This run uses the ASAP7 PDK with modified .lib files. The gates' delay, capacitance and power values were changed, so the results differ from those of the original ASAP7. The other PDK files (.lef, .gds, wire RC) are unchanged.

--- src/rtl/seq_detect_ctrl.sv ---
// seq_detect_ctrl: programmable serial pattern detector with run control.
// A host loads pattern/length/overlap/limit while the engine is not running.
// A run shifts qualified serial bits into a history register, pulses on each
// match and counts matches until an optional limit moves it to DONE.
module seq_detect_ctrl #(
    parameter int MAX_LEN = 8,
    parameter int CNT_W   = 8,
    parameter int LEN_W   = $clog2(MAX_LEN + 1)
) (
    input  logic               clk,
    input  logic               reset,
    input  logic               cfg_valid,
    output logic               cfg_ready,
    input  logic [MAX_LEN-1:0] cfg_pattern,
    input  logic [LEN_W-1:0]   cfg_len,
    input  logic               cfg_overlap,
    input  logic [CNT_W-1:0]   cfg_limit,
    input  logic               start,
    input  logic               abort,
    input  logic               din_valid,
    input  logic               din,
    output logic               match,
    output logic [CNT_W-1:0]   match_count,
    output logic               busy,
    output logic               done
);

    typedef enum logic [1:0] {
        IDLE = 2'd0,
        RUN  = 2'd1,
        DONE = 2'd2
    } state_t;

    localparam logic [CNT_W-1:0]   CNT_MAX  = {CNT_W{1'b1}};
    localparam logic [LEN_W-1:0]   LEN_MAX  = LEN_W'(MAX_LEN);
    localparam logic [MAX_LEN-1:0] PAT_RST  = MAX_LEN'(4'b1010);
    localparam logic [LEN_W-1:0]   LEN_RST  = LEN_W'(4);

    state_t             state_q, state_d;
    logic [MAX_LEN-1:0] pat_q, pat_d;
    logic [LEN_W-1:0]   len_q, len_d;
    logic               ovl_q, ovl_d;
    logic [CNT_W-1:0]   lim_q, lim_d;
    logic [MAX_LEN-1:0] hist_q, hist_d;
    logic [LEN_W-1:0]   fill_q, fill_d;
    logic [CNT_W-1:0]   cnt_q, cnt_d;
    logic               match_q, match_d;

    logic [LEN_W-1:0]   lenClamped;
    logic [MAX_LEN-1:0] histShift;
    logic [LEN_W-1:0]   fillShift;
    logic [MAX_LEN-1:0] lenMask;
    logic               hit;
    logic [CNT_W-1:0]   cntInc;

    // Shifted history, saturating fill, length mask and match test for the incoming bit
    always_comb begin
        lenClamped = cfg_len;
        if (cfg_len == '0) begin
            lenClamped = LEN_W'(1);
        end else if (cfg_len > LEN_MAX) begin
            lenClamped = LEN_MAX;
        end
        histShift = {hist_q[MAX_LEN-2:0], din};
        fillShift = (fill_q == LEN_MAX) ? fill_q : fill_q + LEN_W'(1);
        lenMask   = '0;
        for (int i = 0; i < MAX_LEN; i++) begin
            lenMask[i] = (i < int'(len_q));
        end
        hit    = (fillShift >= len_q) && (((histShift ^ pat_q) & lenMask) == '0);
        cntInc = (cnt_q == CNT_MAX) ? cnt_q : cnt_q + CNT_W'(1);
    end

    // Next-state logic: config capture, run start, abort, and match/limit handling
    always_comb begin
        state_d = state_q;
        pat_d   = pat_q;
        len_d   = len_q;
        ovl_d   = ovl_q;
        lim_d   = lim_q;
        hist_d  = hist_q;
        fill_d  = fill_q;
        cnt_d   = cnt_q;
        match_d = 1'b0;
        unique case (state_q)
            IDLE, DONE: begin
                if (cfg_valid) begin
                    pat_d = cfg_pattern;
                    len_d = lenClamped;
                    ovl_d = cfg_overlap;
                    lim_d = cfg_limit;
                end
                if (start) begin
                    state_d = RUN;
                    cnt_d   = '0;
                    hist_d  = '0;
                    fill_d  = '0;
                end
            end
            RUN: begin
                if (abort) begin
                    state_d = IDLE;
                end else if (din_valid) begin
                    hist_d = histShift;
                    fill_d = fillShift;
                    if (hit) begin
                        match_d = 1'b1;
                        cnt_d   = cntInc;
                        if (!ovl_q) begin
                            fill_d = '0;
                        end
                        if ((lim_q != '0) && (cntInc == lim_q)) begin
                            state_d = DONE;
                        end
                    end
                end
            end
            default: state_d = IDLE;
        endcase
    end

    // State and configuration registers, cleared to defaults immediately on reset
    always_ff @(posedge clk or posedge reset) begin
        if (reset) begin
            state_q <= IDLE;
            pat_q   <= PAT_RST;
            len_q   <= LEN_RST;
            ovl_q   <= 1'b1;
            lim_q   <= '0;
            hist_q  <= '0;
            fill_q  <= '0;
            cnt_q   <= '0;
            match_q <= 1'b0;
        end else begin
            state_q <= state_d;
            pat_q   <= pat_d;
            len_q   <= len_d;
            ovl_q   <= ovl_d;
            lim_q   <= lim_d;
            hist_q  <= hist_d;
            fill_q  <= fill_d;
            cnt_q   <= cnt_d;
            match_q <= match_d;
        end
    end

    assign cfg_ready   = (state_q != RUN);
    assign busy        = (state_q == RUN);
    assign done        = (state_q == DONE);
    assign match       = match_q;
    assign match_count = cnt_q;

endmodule

--- config.mk ---
export PLATFORM = asap7
export DESIGN_NAME = seq_detect_ctrl
export DESIGN_NICKNAME = d
export VERILOG_FILES = /design/src/rtl/seq_detect_ctrl.sv
export SDC_FILE = /design/constraint.sdc
export NUM_CORES = 1
export LEC_CHECK = 0
export ABC_AREA = 1
export ABC_CLOCK_PERIOD_IN_PS = 260
export BC_NLDM_LIB_FILES = /design/modified/asap7sc7p5t_AO_RVT_FF_nldm_211120.lib /design/modified/asap7sc7p5t_INVBUF_RVT_FF_nldm_220122.lib /design/modified/asap7sc7p5t_OA_RVT_FF_nldm_211120.lib /design/modified/asap7sc7p5t_SIMPLE_RVT_FF_nldm_211120.lib /design/modified/asap7sc7p5t_SEQ_RVT_FF_nldm_220123.lib
export BUFFER_PORTS_ARGS = -buffer_cell BUFx4_ASAP7_75t_R
export CAP_MARGIN = 0
export CORE_MARGIN = 1
export CORE_UTILIZATION = 58
export CORNER = BC
export CTS_CLUSTER_SIZE = 12
export DETAILED_ROUTE_END_ITERATION = 12
export GPL_ROUTABILITY_DRIVEN = 1
export GPL_TIMING_DRIVEN = 0
export HOLD_SLACK_MARGIN = 12.0
export PLACE_DENSITY = 0.81
export SETUP_SLACK_MARGIN = 10.0
export SYNTH_ARGS = -nofsm -noshare
export SYNTH_HDL_FRONTEND = slang
export SYNTH_SLANG_ARGS = --single-unit
export TNS_END_PERCENT = 100
--- constraint.sdc ---
# times in ps, capacitances in fF
create_clock -name clk -period 260 [get_ports clk]
set_input_delay 13 -clock clk [delete_from_list [all_inputs] [get_ports clk]]
set_output_delay 13 -clock clk [all_outputs]
set_load 2 [all_outputs]
--- asap7_excerpts/config.mk ---
# From asap7/config.mk (excerpt)
# A value set with ?= is a default, which the design's own settings replace.
export DONT_USE_CELLS          = *x1p*_ASAP7* *xp*_ASAP7*
export DONT_USE_CELLS          += SDF* ICG*
export MIN_ROUTING_LAYER       ?= M2
export MIN_CLK_ROUTING_LAYER   ?= M4
export MAX_ROUTING_LAYER       ?= M7
--- asap7_excerpts/tech.lef ---
# From asap7/lef/asap7_tech_1x_201209.lef (excerpt)
LAYER M1
  TYPE ROUTING ;
  DIRECTION VERTICAL ;
  PITCH 0.036 ;
  WIDTH 0.018 ;
END M1
LAYER M2
  TYPE ROUTING ;
  DIRECTION HORIZONTAL ;
  WIDTH 0.018 ;
  PITCH 0.045 0.036 ;
END M2
LAYER M3
  TYPE ROUTING ;
  DIRECTION VERTICAL ;
  PITCH 0.036 ;
  WIDTH 0.018 ;
END M3
LAYER M4
  TYPE ROUTING ;
  DIRECTION HORIZONTAL ;
  PITCH 0.048 ;
  WIDTH 0.024 ;
END M4
LAYER M5
  TYPE ROUTING ;
  DIRECTION VERTICAL ;
  PITCH 0.048 ;
  WIDTH 0.024 ;
END M5
LAYER M6
  TYPE ROUTING ;
  DIRECTION HORIZONTAL ;
  PITCH 0.064 ;
  WIDTH 0.032 ;
END M6
LAYER M7
  TYPE ROUTING ;
  DIRECTION VERTICAL ;
  PITCH 0.064 ;
  WIDTH 0.032 ;
  TYPE ROUTING ;
  DIRECTION VERTICAL ;
END M7
# From asap7/lef/asap7sc7p5t_28_R_1x_220121a.lef (excerpt)
SITE asap7sc7p5t
  CLASS CORE ;
  SIZE 0.054 BY 0.270 ;
END asap7sc7p5t
--- asap7_excerpts/setRC.tcl ---
# From asap7/setRC.tcl (excerpt)
# Resistance in kohm and capacitance in fF, per um of wire. Final timing uses extracted values instead.
set_layer_rc -layer M2 -resistance 4.62311E-02 -capacitance 1.84542E-01
set_layer_rc -layer M3 -resistance 3.63251E-02 -capacitance 1.53955E-01
set_layer_rc -layer M4 -resistance 2.03083E-02 -capacitance 1.89434E-01
set_layer_rc -layer M5 -resistance 1.93005E-02 -capacitance 1.71593E-01
set_layer_rc -layer M6 -resistance 1.18619E-02 -capacitance 1.76146E-01
set_layer_rc -layer M7 -resistance 1.25311E-02 -capacitance 1.47030E-01
set_wire_rc -signal -resistance 3.23151E-02 -capacitance 1.73323E-01
set_wire_rc -clock -resistance 5.13971E-02 -capacitance 1.44549E-01
--- asap7_excerpts/modified/cells.lib ---
/* Modified .lib (not the original ASAP7 values) */
/* Excerpt of the modified library that the flow read. It holds, for a selection of cell families,
   the type with the most instances after synthesis. It also covers part of the worst setup path
   after layout. Some of that path's arcs have their delay table, with only the index points near
   the path's slews and loads. Of an arc's conditions, only those that set its delay on the path are
   kept. The other tables are samples, cut to their first index points. All files have the units and
   conditions of the first. Everything else is left out. */
/* /design/modified/asap7sc7p5t_AO_RVT_FF_nldm_211120.lib (modified) */
library (asap7sc7p5t_AO_RVT_FF_nldm_211120) {
  delay_model : table_lookup;
  capacitive_load_unit (1,ff);
  leakage_power_unit : "1pW";
  time_unit : "1ps";
  voltage_unit : "1V";
  nom_voltage : 0.77;
  lu_table_template (delay_template_7x7_x1) {
    variable_1 : input_net_transition;
    variable_2 : total_output_net_capacitance;
  }
  power_lut_template (power_template_7x7_x1) {
    variable_1 : input_transition_time;
    variable_2 : total_output_net_capacitance;
  }
  cell (AO21x1_ASAP7_75t_R) {
    area : 0.08748;
    leakage_power () {
      value : 99.2383;
    }
    pin (Y) {
      direction : output;
      function : "(A1 * A2) + (B)";
      max_capacitance : 46.08;
      timing () {
        related_pin : "A1";
        timing_sense : positive_unate;
        timing_type : combinational;
        cell_rise (delay_template_7x7_x1) {
          index_1 ("5, 10");
          index_2 ("0.72, 1.44, 2.88");
          values ( \
            "18.9505, 22.4464, 28.7082", \
            "20.2998, 23.8015, 30.0549" \
          );
        }
      }
      internal_power () {
        related_pin : "B";
        when : "(!A1 * !A2)";
        rise_power (power_template_7x7_x1) {
          index_1 ("5, 10, 20");
          index_2 ("0.72, 1.44, 2.88");
          values ( \
            "0.175634, 0.183896, 0.191062", \
            "0.167201, 0.174, 0.181416", \
            "0.162263, 0.168426, 0.176258" \
          );
        }
      }
    }
    pin (A1) {
      direction : input;
      capacitance : 0.520807;
    }
    pin (A2) {
      direction : input;
      capacitance : 0.532705;
    }
    pin (B) {
      direction : input;
      capacitance : 0.532949;
    }
  }
}
/* /design/modified/asap7sc7p5t_INVBUF_RVT_FF_nldm_220122.lib (modified) */
library (asap7sc7p5t_INVBUF_RVT_FF_nldm_211120) {
  lu_table_template (delay_template_7x7_x1) {
    variable_1 : input_net_transition;
    variable_2 : total_output_net_capacitance;
  }
  cell (BUFx2_ASAP7_75t_R) {
    area : 0.0729;
    leakage_power () {
      value : 77.411;
    }
    pin (Y) {
      direction : output;
      function : "A";
      max_capacitance : 92.16;
      timing () {
        related_pin : "A";
        timing_sense : positive_unate;
        timing_type : combinational;
        cell_rise (delay_template_7x7_x1) {
          index_1 ("5, 10");
          index_2 ("1.44, 2.88");
          values ( \
            "13.8596, 16.3575", \
            "15.525, 18.0165" \
          );
        }
      }
    }
    pin (A) {
      direction : input;
      capacitance : 0.588583;
    }
  }
  cell (INVx1_ASAP7_75t_R) {
    area : 0.04374;
    leakage_power () {
      value : 39.1394;
    }
    pin (Y) {
      direction : output;
      function : "!A";
      max_capacitance : 46.08;
      timing () {
        related_pin : "A";
        timing_sense : negative_unate;
        timing_type : combinational;
        cell_rise (delay_template_7x7_x1) {
          index_1 ("5, 10");
          index_2 ("0.72, 1.44");
          values ( \
            "6.28063, 8.66876", \
            "8.06795, 10.7023" \
          );
        }
      }
    }
    pin (A) {
      direction : input;
      capacitance : 0.587996;
    }
  }
}
/* /design/modified/asap7sc7p5t_OA_RVT_FF_nldm_211120.lib (modified) */
library (asap7sc7p5t_OA_RVT_FF_nldm_211120) {
  lu_table_template (delay_template_7x7_x1) {
    variable_1 : input_net_transition;
    variable_2 : total_output_net_capacitance;
  }
  power_lut_template (power_template_7x7_x1) {
    variable_1 : input_transition_time;
    variable_2 : total_output_net_capacitance;
  }
  cell (OAI21x1_ASAP7_75t_R) {
    area : 0.11664;
    leakage_power () {
      value : 102.564;
    }
    pin (Y) {
      direction : output;
      function : "(!A1 * !A2) + (!B)";
      max_capacitance : 46.08;
      timing () {
        related_pin : "B";
        timing_sense : negative_unate;
        timing_type : combinational;
        when : "(!A1 * A2)";
        cell_rise (delay_template_7x7_x1) {
          index_1 ("10, 20");
          index_2 ("0.72, 1.44, 2.88");
          values ( \
            "6.17429, 7.57292, 9.8889", \
            "8.03485, 9.93724, 12.9632" \
          );
        }
      }
      internal_power () {
        related_pin : "B";
        when : "(!A1 * A2)";
        rise_power (power_template_7x7_x1) {
          index_1 ("5, 10");
          index_2 ("0.72, 1.44");
          values ( \
            "0.403498, 0.4113", \
            "0.39415, 0.398858" \
          );
        }
      }
    }
    pin (A1) {
      direction : input;
      capacitance : 1.23921;
    }
    pin (A2) {
      direction : input;
      capacitance : 1.07892;
    }
    pin (B) {
      direction : input;
      capacitance : 1.37889;
    }
  }
}
/* /design/modified/asap7sc7p5t_SIMPLE_RVT_FF_nldm_211120.lib (modified) */
library (asap7sc7p5t_SIMPLE_RVT_FF_nldm_250407) {
  lu_table_template (delay_template_7x7) {
    variable_1 : input_net_transition;
    variable_2 : total_output_net_capacitance;
  }
  cell (AND3x1_ASAP7_75t_R) {
    area : 0.08748;
    cell_leakage_power : 35.4653;
    leakage_power () {
      value : 35.4653;
    }
    pin (Y) {
      direction : output;
      function : "(A * B * C)";
      max_capacitance : 46.08;
      timing () {
        related_pin : "C";
        timing_sense : positive_unate;
        timing_type : combinational;
        cell_rise (delay_template_7x7) {
          index_1 ("5, 10");
          index_2 ("0.72, 1.44");
          values ( \
            "16.6204, 19.1472", \
            "17.2699, 19.7922" \
          );
        }
      }
    }
    pin (A) {
      direction : input;
      capacitance : 0.522658;
    }
    pin (B) {
      direction : input;
      capacitance : 0.489958;
    }
    pin (C) {
      direction : input;
      capacitance : 0.516334;
    }
  }
  cell (NAND2x1_ASAP7_75t_R) {
    area : 0.08748;
    cell_leakage_power : 62.0694;
    leakage_power () {
      value : 62.0694;
    }
    pin (Y) {
      direction : output;
      function : "(!A) + (!B)";
      max_capacitance : 46.08;
      timing () {
        related_pin : "B";
        timing_sense : negative_unate;
        timing_type : combinational;
        cell_fall (delay_template_7x7) {
          index_1 ("10, 20, 40");
          index_2 ("1.44, 2.88, 5.76, 11.52");
          values ( \
            "8.85154, 12.173, 18.6064, 31.399", \
            "10.9545, 15.2062, 21.9728, 34.7711", \
            "13.5057, 19.1296, 27.9055, 41.5758" \
          );
        }
      }
    }
    pin (A) {
      direction : input;
      capacitance : 1.14372;
    }
    pin (B) {
      direction : input;
      capacitance : 1.14538;
    }
  }
  cell (NOR2x1_ASAP7_75t_R) {
    area : 0.08748;
    cell_leakage_power : 44.9554;
    leakage_power () {
      value : 44.9554;
    }
    pin (Y) {
      direction : output;
      function : "(!A * !B)";
      max_capacitance : 46.08;
    }
    pin (A) {
      direction : input;
      capacitance : 1.12212;
    }
    pin (B) {
      direction : input;
      capacitance : 1.13732;
    }
  }
  cell (NOR2x2_ASAP7_75t_R) {
    area : 0.1458;
    pin (Y) {
      direction : output;
      function : "(!A * !B)";
      max_capacitance : 92.16;
      timing () {
        related_pin : "A";
        timing_sense : negative_unate;
        timing_type : combinational;
        cell_fall (delay_template_7x7) {
          index_1 ("20, 40");
          index_2 ("1.44, 2.88, 5.76, 11.52");
          values ( \
            "16.0734, 19.53, 25.3318, 35.6183", \
            "20.6662, 25.2127, 32.7408, 44.9859" \
          );
        }
      }
    }
    pin (A) {
      direction : input;
      capacitance : 2.17156;
    }
    pin (B) {
      direction : input;
      capacitance : 2.29338;
    }
  }
  cell (OR4x1_ASAP7_75t_R) {
    area : 0.10206;
    cell_leakage_power : 66.9243;
    leakage_power () {
      value : 66.9243;
    }
    pin (Y) {
      direction : output;
      function : "(A) + (B) + (C) + (D)";
      max_capacitance : 46.08;
      timing () {
        related_pin : "A";
        timing_sense : positive_unate;
        timing_type : combinational;
        cell_rise (delay_template_7x7) {
          index_1 ("5, 10, 20");
          index_2 ("0.72, 1.44, 2.88");
          values ( \
            "12.1836, 14.6992, 19.417", \
            "13.9244, 16.4431, 21.1746", \
            "16.3241, 18.8929, 23.6648" \
          );
        }
      }
    }
    pin (A) {
      direction : input;
      capacitance : 0.46642;
    }
    pin (B) {
      direction : input;
      capacitance : 0.435688;
    }
    pin (C) {
      direction : input;
      capacitance : 0.434757;
    }
    pin (D) {
      direction : input;
      capacitance : 0.447615;
    }
  }
  cell (TIEHIx1_ASAP7_75t_R) {
    area : 0.04374;
    cell_leakage_power : 0.510259;
    leakage_power () {
      value : 0.510259;
    }
    pin (H) {
      direction : output;
      function : "1";
    }
  }
  cell (XOR2x2_ASAP7_75t_R) {
    area : 0.16038;
    cell_leakage_power : 91.4776;
    leakage_power () {
      value : 91.4776;
    }
    pin (Y) {
      direction : output;
      function : "(A * !B) + (!A * B)";
      max_capacitance : 92.16;
      timing () {
        related_pin : "A";
        timing_sense : non_unate;
        timing_type : combinational;
        cell_rise (delay_template_7x7) {
          index_1 ("5, 10");
          index_2 ("1.44, 2.88");
          values ( \
            "25.818, 28.7075", \
            "27.458, 30.3521" \
          );
        }
      }
    }
    pin (A) {
      direction : input;
      capacitance : 0.886285;
    }
    pin (B) {
      direction : input;
      capacitance : 0.962749;
    }
  }
}
/* /design/modified/asap7sc7p5t_SEQ_RVT_FF_nldm_220123.lib (modified) */
library (asap7sc7p5t_SEQ_RVT_FF_nldm_220123) {
  lu_table_template (delay_template_7x7) {
    variable_1 : input_net_transition;
    variable_2 : total_output_net_capacitance;
  }
  power_lut_template (passive_power_template_7x1) {
    variable_1 : input_transition_time;
  }
  cell (DFFASRHQNx1_ASAP7_75t_R) {
    area : 0.37908;
    leakage_power () {
      value : 204.018;
    }
    pin (QN) {
      direction : output;
      function : "IQN";
      max_capacitance : 46.08;
      timing () {
        related_pin : "CLK";
        timing_sense : non_unate;
        timing_type : rising_edge;
        cell_rise (delay_template_7x7) {
          index_1 ("20, 40");
          index_2 ("1.44, 2.88, 5.76");
          values ( \
            "38.897, 43.9708, 52.3915", \
            "42.3132, 47.3884, 55.8085" \
          );
        }
      }
    }
    pin (CLK) {
      direction : input;
      capacitance : 0.427679;
      internal_power () {
        when : "(!D * !RESETN * !SETN * !QN)";
        rise_power (passive_power_template_7x1) {
          index_1 ("5, 10");
          values ( \
            "0.37464, 0.369219" \
          );
        }
      }
    }
    pin (D) {
      direction : input;
      capacitance : 0.529915;
    }
    pin (RESETN) {
      direction : input;
      capacitance : 0.682473;
    }
    pin (SETN) {
      direction : input;
      capacitance : 0.989791;
    }
    ff (IQN,IQNN) {
      clear : "!SETN";
      clocked_on : "CLK";
      next_state : "!D";
      preset : "!RESETN";
    }
  }
}
Results with the modified .lib:
; The excerpt's cells in the synthesized netlist
[synth_cell_usage]
columns = cell_type, n, total_area_um2
row1 = INVx1, 46, 2.012
row2 = DFFASRHQNx1, 43, 16.300
row3 = OAI21x1, 31, 3.616
row4 = AO21x1, 28, 2.449
row5 = NAND2x1, 27, 2.362
row6 = AND3x1, 23, 2.012
row7 = NOR2x1, 19, 1.662
row8 = XOR2x2, 12, 1.925
row9 = BUFx2, 6, 0.437
row10 = OR4x1, 4, 0.408
row11 = NOR2x2, 1, 0.146
row12 = TIEHIx1, 1, 0.044
row13 = types not in the excerpt (20), 57, 6.853
row14 = total, 298, 40.226

; Cell delays on the worst setup path of the routed design
; Extracted parasitics: loads include the wires, and delays are computed at the effective capacitance, not at the whole load.
[layout_path_start]
path_type = flip-flop to flip-flop
launch_clock_arrival_ps = 41.2
[layout_path_arcs]
columns = cell_type, pins, edge_in_out, wire_delay_in_ps, in_slew_ps, fanout, load_fF, arc_delay_ps
row1 = DFFASRHQNx1, CLK to QN, rise to rise, 0.0, 26.0, 4, 4.65, 49.8
row2 = NOR2x2, A to Y, rise to fall, 0.7, 34.2, 6, 4.77, 28.0
row3 = AND2x2, A to Y, fall to fall, 0.3, 33.2, 1, 2.39, 23.9
row4 = NAND2x2, A to Y, fall to rise, 0.3, 10.2, 6, 7.26, 18.8
row5 = NAND2x1, B to Y, rise to fall, 0.9, 30.5, 2, 3.44, 18.6
row6 = NAND2x1, B to Y, fall to rise, 0.4, 25.9, 1, 0.78, 12.4
row7 = AND3x1, A to Y, rise to rise, 0.1, 13.7, 1, 0.69, 17.6
row8 = AND3x1, C to Y, rise to rise, 0.1, 8.6, 2, 1.35, 19.2
row9 = AND3x1, B to Y, rise to rise, 0.1, 12.3, 2, 2.60, 23.5
row10 = NAND2x1, B to Y, rise to fall, 0.2, 19.7, 1, 1.56, 11.2
row11 = OAI21x1, B to Y, fall to rise, 0.2, 14.6, 1, 0.57, 6.7
[layout_capture]
arrival_ps = 274.3
t_required_ps = 291.2
setup_slack_ps = 16.9

Results with the modified .lib:
==> results by group <==
Global route
  – GR Overflow Total: 0
  – First-pass GRT wire length: 1.33 mm
  – Vias in the first global route: 2907
  – Tot GR Track Use: 9.48%
  – Pin count of the biggest net entering global routing: 44

Yosys
  – Main synth FF type: DFFASRHQNx1
  – Cell area after synthesis: 40.2 µm²
  – Synth unique cells: 32
  – Post-synthesis sequential area ratio: 40.5%
  – Largest family of logic cells by synthesized area: simple AND/OR/NAND/NOR gates
  – Compound-cell area share of the yosys netlist: 18.1%
  – Synthesis-stage register bit count: 43
  – YS warnings: 1
  – Ys async rst share: 100%
  – Post-synthesis cell count: 298
  – Simple-gate area share of the yosys netlist: 26.5%
  – Post-synthesis adder-cell area fraction: 0%
  – XOR/XNOR Fraction of Synth Area: 6.45%
  – Mapped Avg Cell Area: 0.135 µm²

Finish
  – # nets final: 476
  – Share of layout cells above drive strength 1: 36.8%
  – Synth-to-Final Area Change: 33.2%
  – Ant. Diodes: 0
  – Finished Layout Cells: 508

Floorplan
  – Rows: 30
  – Core Box Area: 66.9 µm²
  – Io pins: 40
  – DIE AREA: 107 µm²
  – Initial Util: 60.1%
  – Die height: 10.3 µm
  – Die width: 10.3 µm

Route
  – Routed wl M3: 426 µm
  – Total Wirelength: 816 µm
  – Drt first pass iters: 4
  – M4 WL: 74 µm
  – Initial DRC Count: 75
  – Antenna Violating Nets Remaining: 0
  – Vias: 3077
  – Via density per instance: 6.06
  – DRC viols: 0
  – Wire per inst: 1.61 µm
  – M2 WL: 287 µm

Clock tree
  – Clock latency on the worst-skew pair: 43 ps
  – Worst-path clk slew: 28 ps
  – CTS tree: done
  – # clock sinks: 43
  – CTS max path bufs: 2
  – CTS H-tree depth: 2
  – Num CTS Buffers: 5
  – Root buffer cell: BUFx2

Timing
  – Crit share post-route: 93.5%
  – Max-slew violation count: 0
  – Fin crit period: 243 ps
  – Unrepaired setup endpoints after global routing: true
  – Setup_tns: 0 ps
  – Max-Slew Margin vs Limit: 65.9%
  – Final setup viols: 0
  – Final Hold Fails: 0
  – Worst Clk Skew: 3.74 ps
  – Slew @ Worst Pin: 109 ps
  – FMAX: 4110 MHz

Worst setup path
  – Critical Path End Type: register
  – WP data arrival: 274 ps
  – Highest cell delay on the worst timing path: 50 ps
  – CP delay by family, top: simple AND/OR/NAND/NOR gates
  – Req. time, crit path: 291 ps
  – Cell-by-cell trace of the critical path: NOR2x2 -> AND2x2 -> NAND2x2 -> NAND2x1 -> NAND2x1 -> AND3x1 -> AND3x1 -> AND3x1 -> NAND2x1 -> OAI21x1
  – Buf+Inv Stages, Crit Path: 0
  – Slowest-stage cell, CP: DFFASRHQNx1
  – Startpoint Class: register
  – WS Path Type: reg -> reg
  – Worst-path maximum fanout: 6

Placement
  – DP Cell Count: 439
  – Routability cong.: 0.565
  – PortBufs: 39
  – HPWL after detailed placement: 569 µm

Pwr
  – Static leakage: 27.0 nW
  – VDD IR-drop max: 3410 µV
  – P per Cell Area: 14000 nW/µm²

Status
  – Status: finished clean

Flow run
  – Max-cap violations: 0

Worst hold path
  – Hold Crit Class: in -> reg
## repair_timing
| item | 4_1_cts | 5_1_grt |
|---|---|---|
| hold buffers | 46 | 1 |
| resized for setup | 0 | 5 |
| hold endpoints to repair | 24 | 14 |
| setup buffers | 3 | 9 |
| endpoints found under the setup margin | 2 | 9 |
| gates cloned | 0 | 1 |
| pin swaps | 0 | 3 |
## cells in the final DEF (no fill, tap or decap), drive strengths merged
master	synthesis	final
BUF	9	117
XNOR2	3	3
DFFASRHQN	43	43
NAND2	31	31
OAI22	4	4
TIEHI	1	43
NOR2	20	20
OAI21	31	31
AO21	28	28
NAND3	6	6
OR4	4	4
AND2	15	15
AO22	3	3
INV	52	52
XOR2	13	13
AND3	25	25
OR2	3	3
AND4	2	2
OR3	3	3
AOI21	2	2
## metrics by stage
stage	worst slack (ps)	hold WS (ps)	power [mW]	cell area [µm²]	utilization [%]
floorplan	24.4	13.0	0.550	42.1	-
global route	7.74	13.8	0.777	53.6	80.1
detailed placement	11.1	33.9	0.594	47.8	71.4
global placement	13.4	33.9	0.591	47.8	71.4
CTS	11.3	12.7	0.733	52.2	77.9
finish	16.9	13.0	0.753	53.6	80.1
## area by class of cell
cell class,instances,area (µm²)
Multi-Input combinational cell,193,20.6
Sequential cell,43,16.3
Fill cell,331,13.3
Timing Repair Buffer,101,8.97
Inverter,52,2.48
Tie cell,43,1.88
Tap cell,60,1.75
Buffer,9,0.933
Clock buffer,7,0.685
## worst register-to-register path: stages (launching register included)
cell and delay (ps):
DFFASRHQNx1 50, NOR2x2 29, AND2x2 24, NAND2x2 19
NAND2x1 20, NAND2x1 13, AND3x1 18, AND3x1 19
AND3x1 24, NAND2x1 11, OAI21x1 7
## kinds of logic (layout without fill, tap and decap cells)
group | after synthesis | count (layout)
other cells | 1 | 43
simple gates | 109 | 109
compound gates | 68 | 68
buf+inv | 61 | 169
flops | 43 | 43
xor+xnor | 16 | 16
## synth_stat cells, types with 6 or more instances
cell,count,area [µm²]
INVx1,46,2.01
DFFASRHQNx1,43,16.3
OAI21x1,31,3.62
AO21x1,28,2.45
NAND2x1,27,2.36
AND3x1,23,2.01
NOR2x1,19,1.66
AND2x2,14,1.22
XOR2x2,12,1.92
BUFx2,6,0.437
NAND3x1,6,0.962
## report_power, final
part | switching (mW) | total [mW] | internal [mW]
Clock | 0.0716 | 0.119 | 0.0470
Sequential | 0.0383 | 0.292 | 0.254
Combinational | 0.168 | 0.342 | 0.174
## layer usage
| metal | vias up | global-route usage [%] | part of all wire, % |
|---|---|---|---|
| M2 | 1659 | 20.9 | 35 |
| M6 | 0 | 0 | 0 |
| M1 | 1204 | - | - |
| M5 | 0 | 2.49 | 3.3 |
| M7 | - | 0 | 0 |
| M4 | 29 | 3.03 | 9.1 |
| M3 | 185 | 19.6 | 52 |
## path summary, 6_finish.rpt
kind                                start             end  slack [ps]  cells past startpoint
min in group asynchronous           reset        lim_q[6]          15                      3
max in group asynchronous           reset        pat_q[1]         146                      5
max reg2reg                match_count[0]      state_q[1]          17                     10
max                        match_count[0]      state_q[1]          17                     10
min                                 abort      state_q[1]          13                      5
min reg2reg                match_count[6]  match_count[6]          38                      1
## sequential cells by signal (all words and copies together) (netlist names)
name and flops:
lim_q 8, match_count 8, pat_q 8, hist_q 7, fill_q 4, len_q 4, state_q 2, match 1
ovl_q 1
No activity file was read; power rests on OpenSTA's default activity.
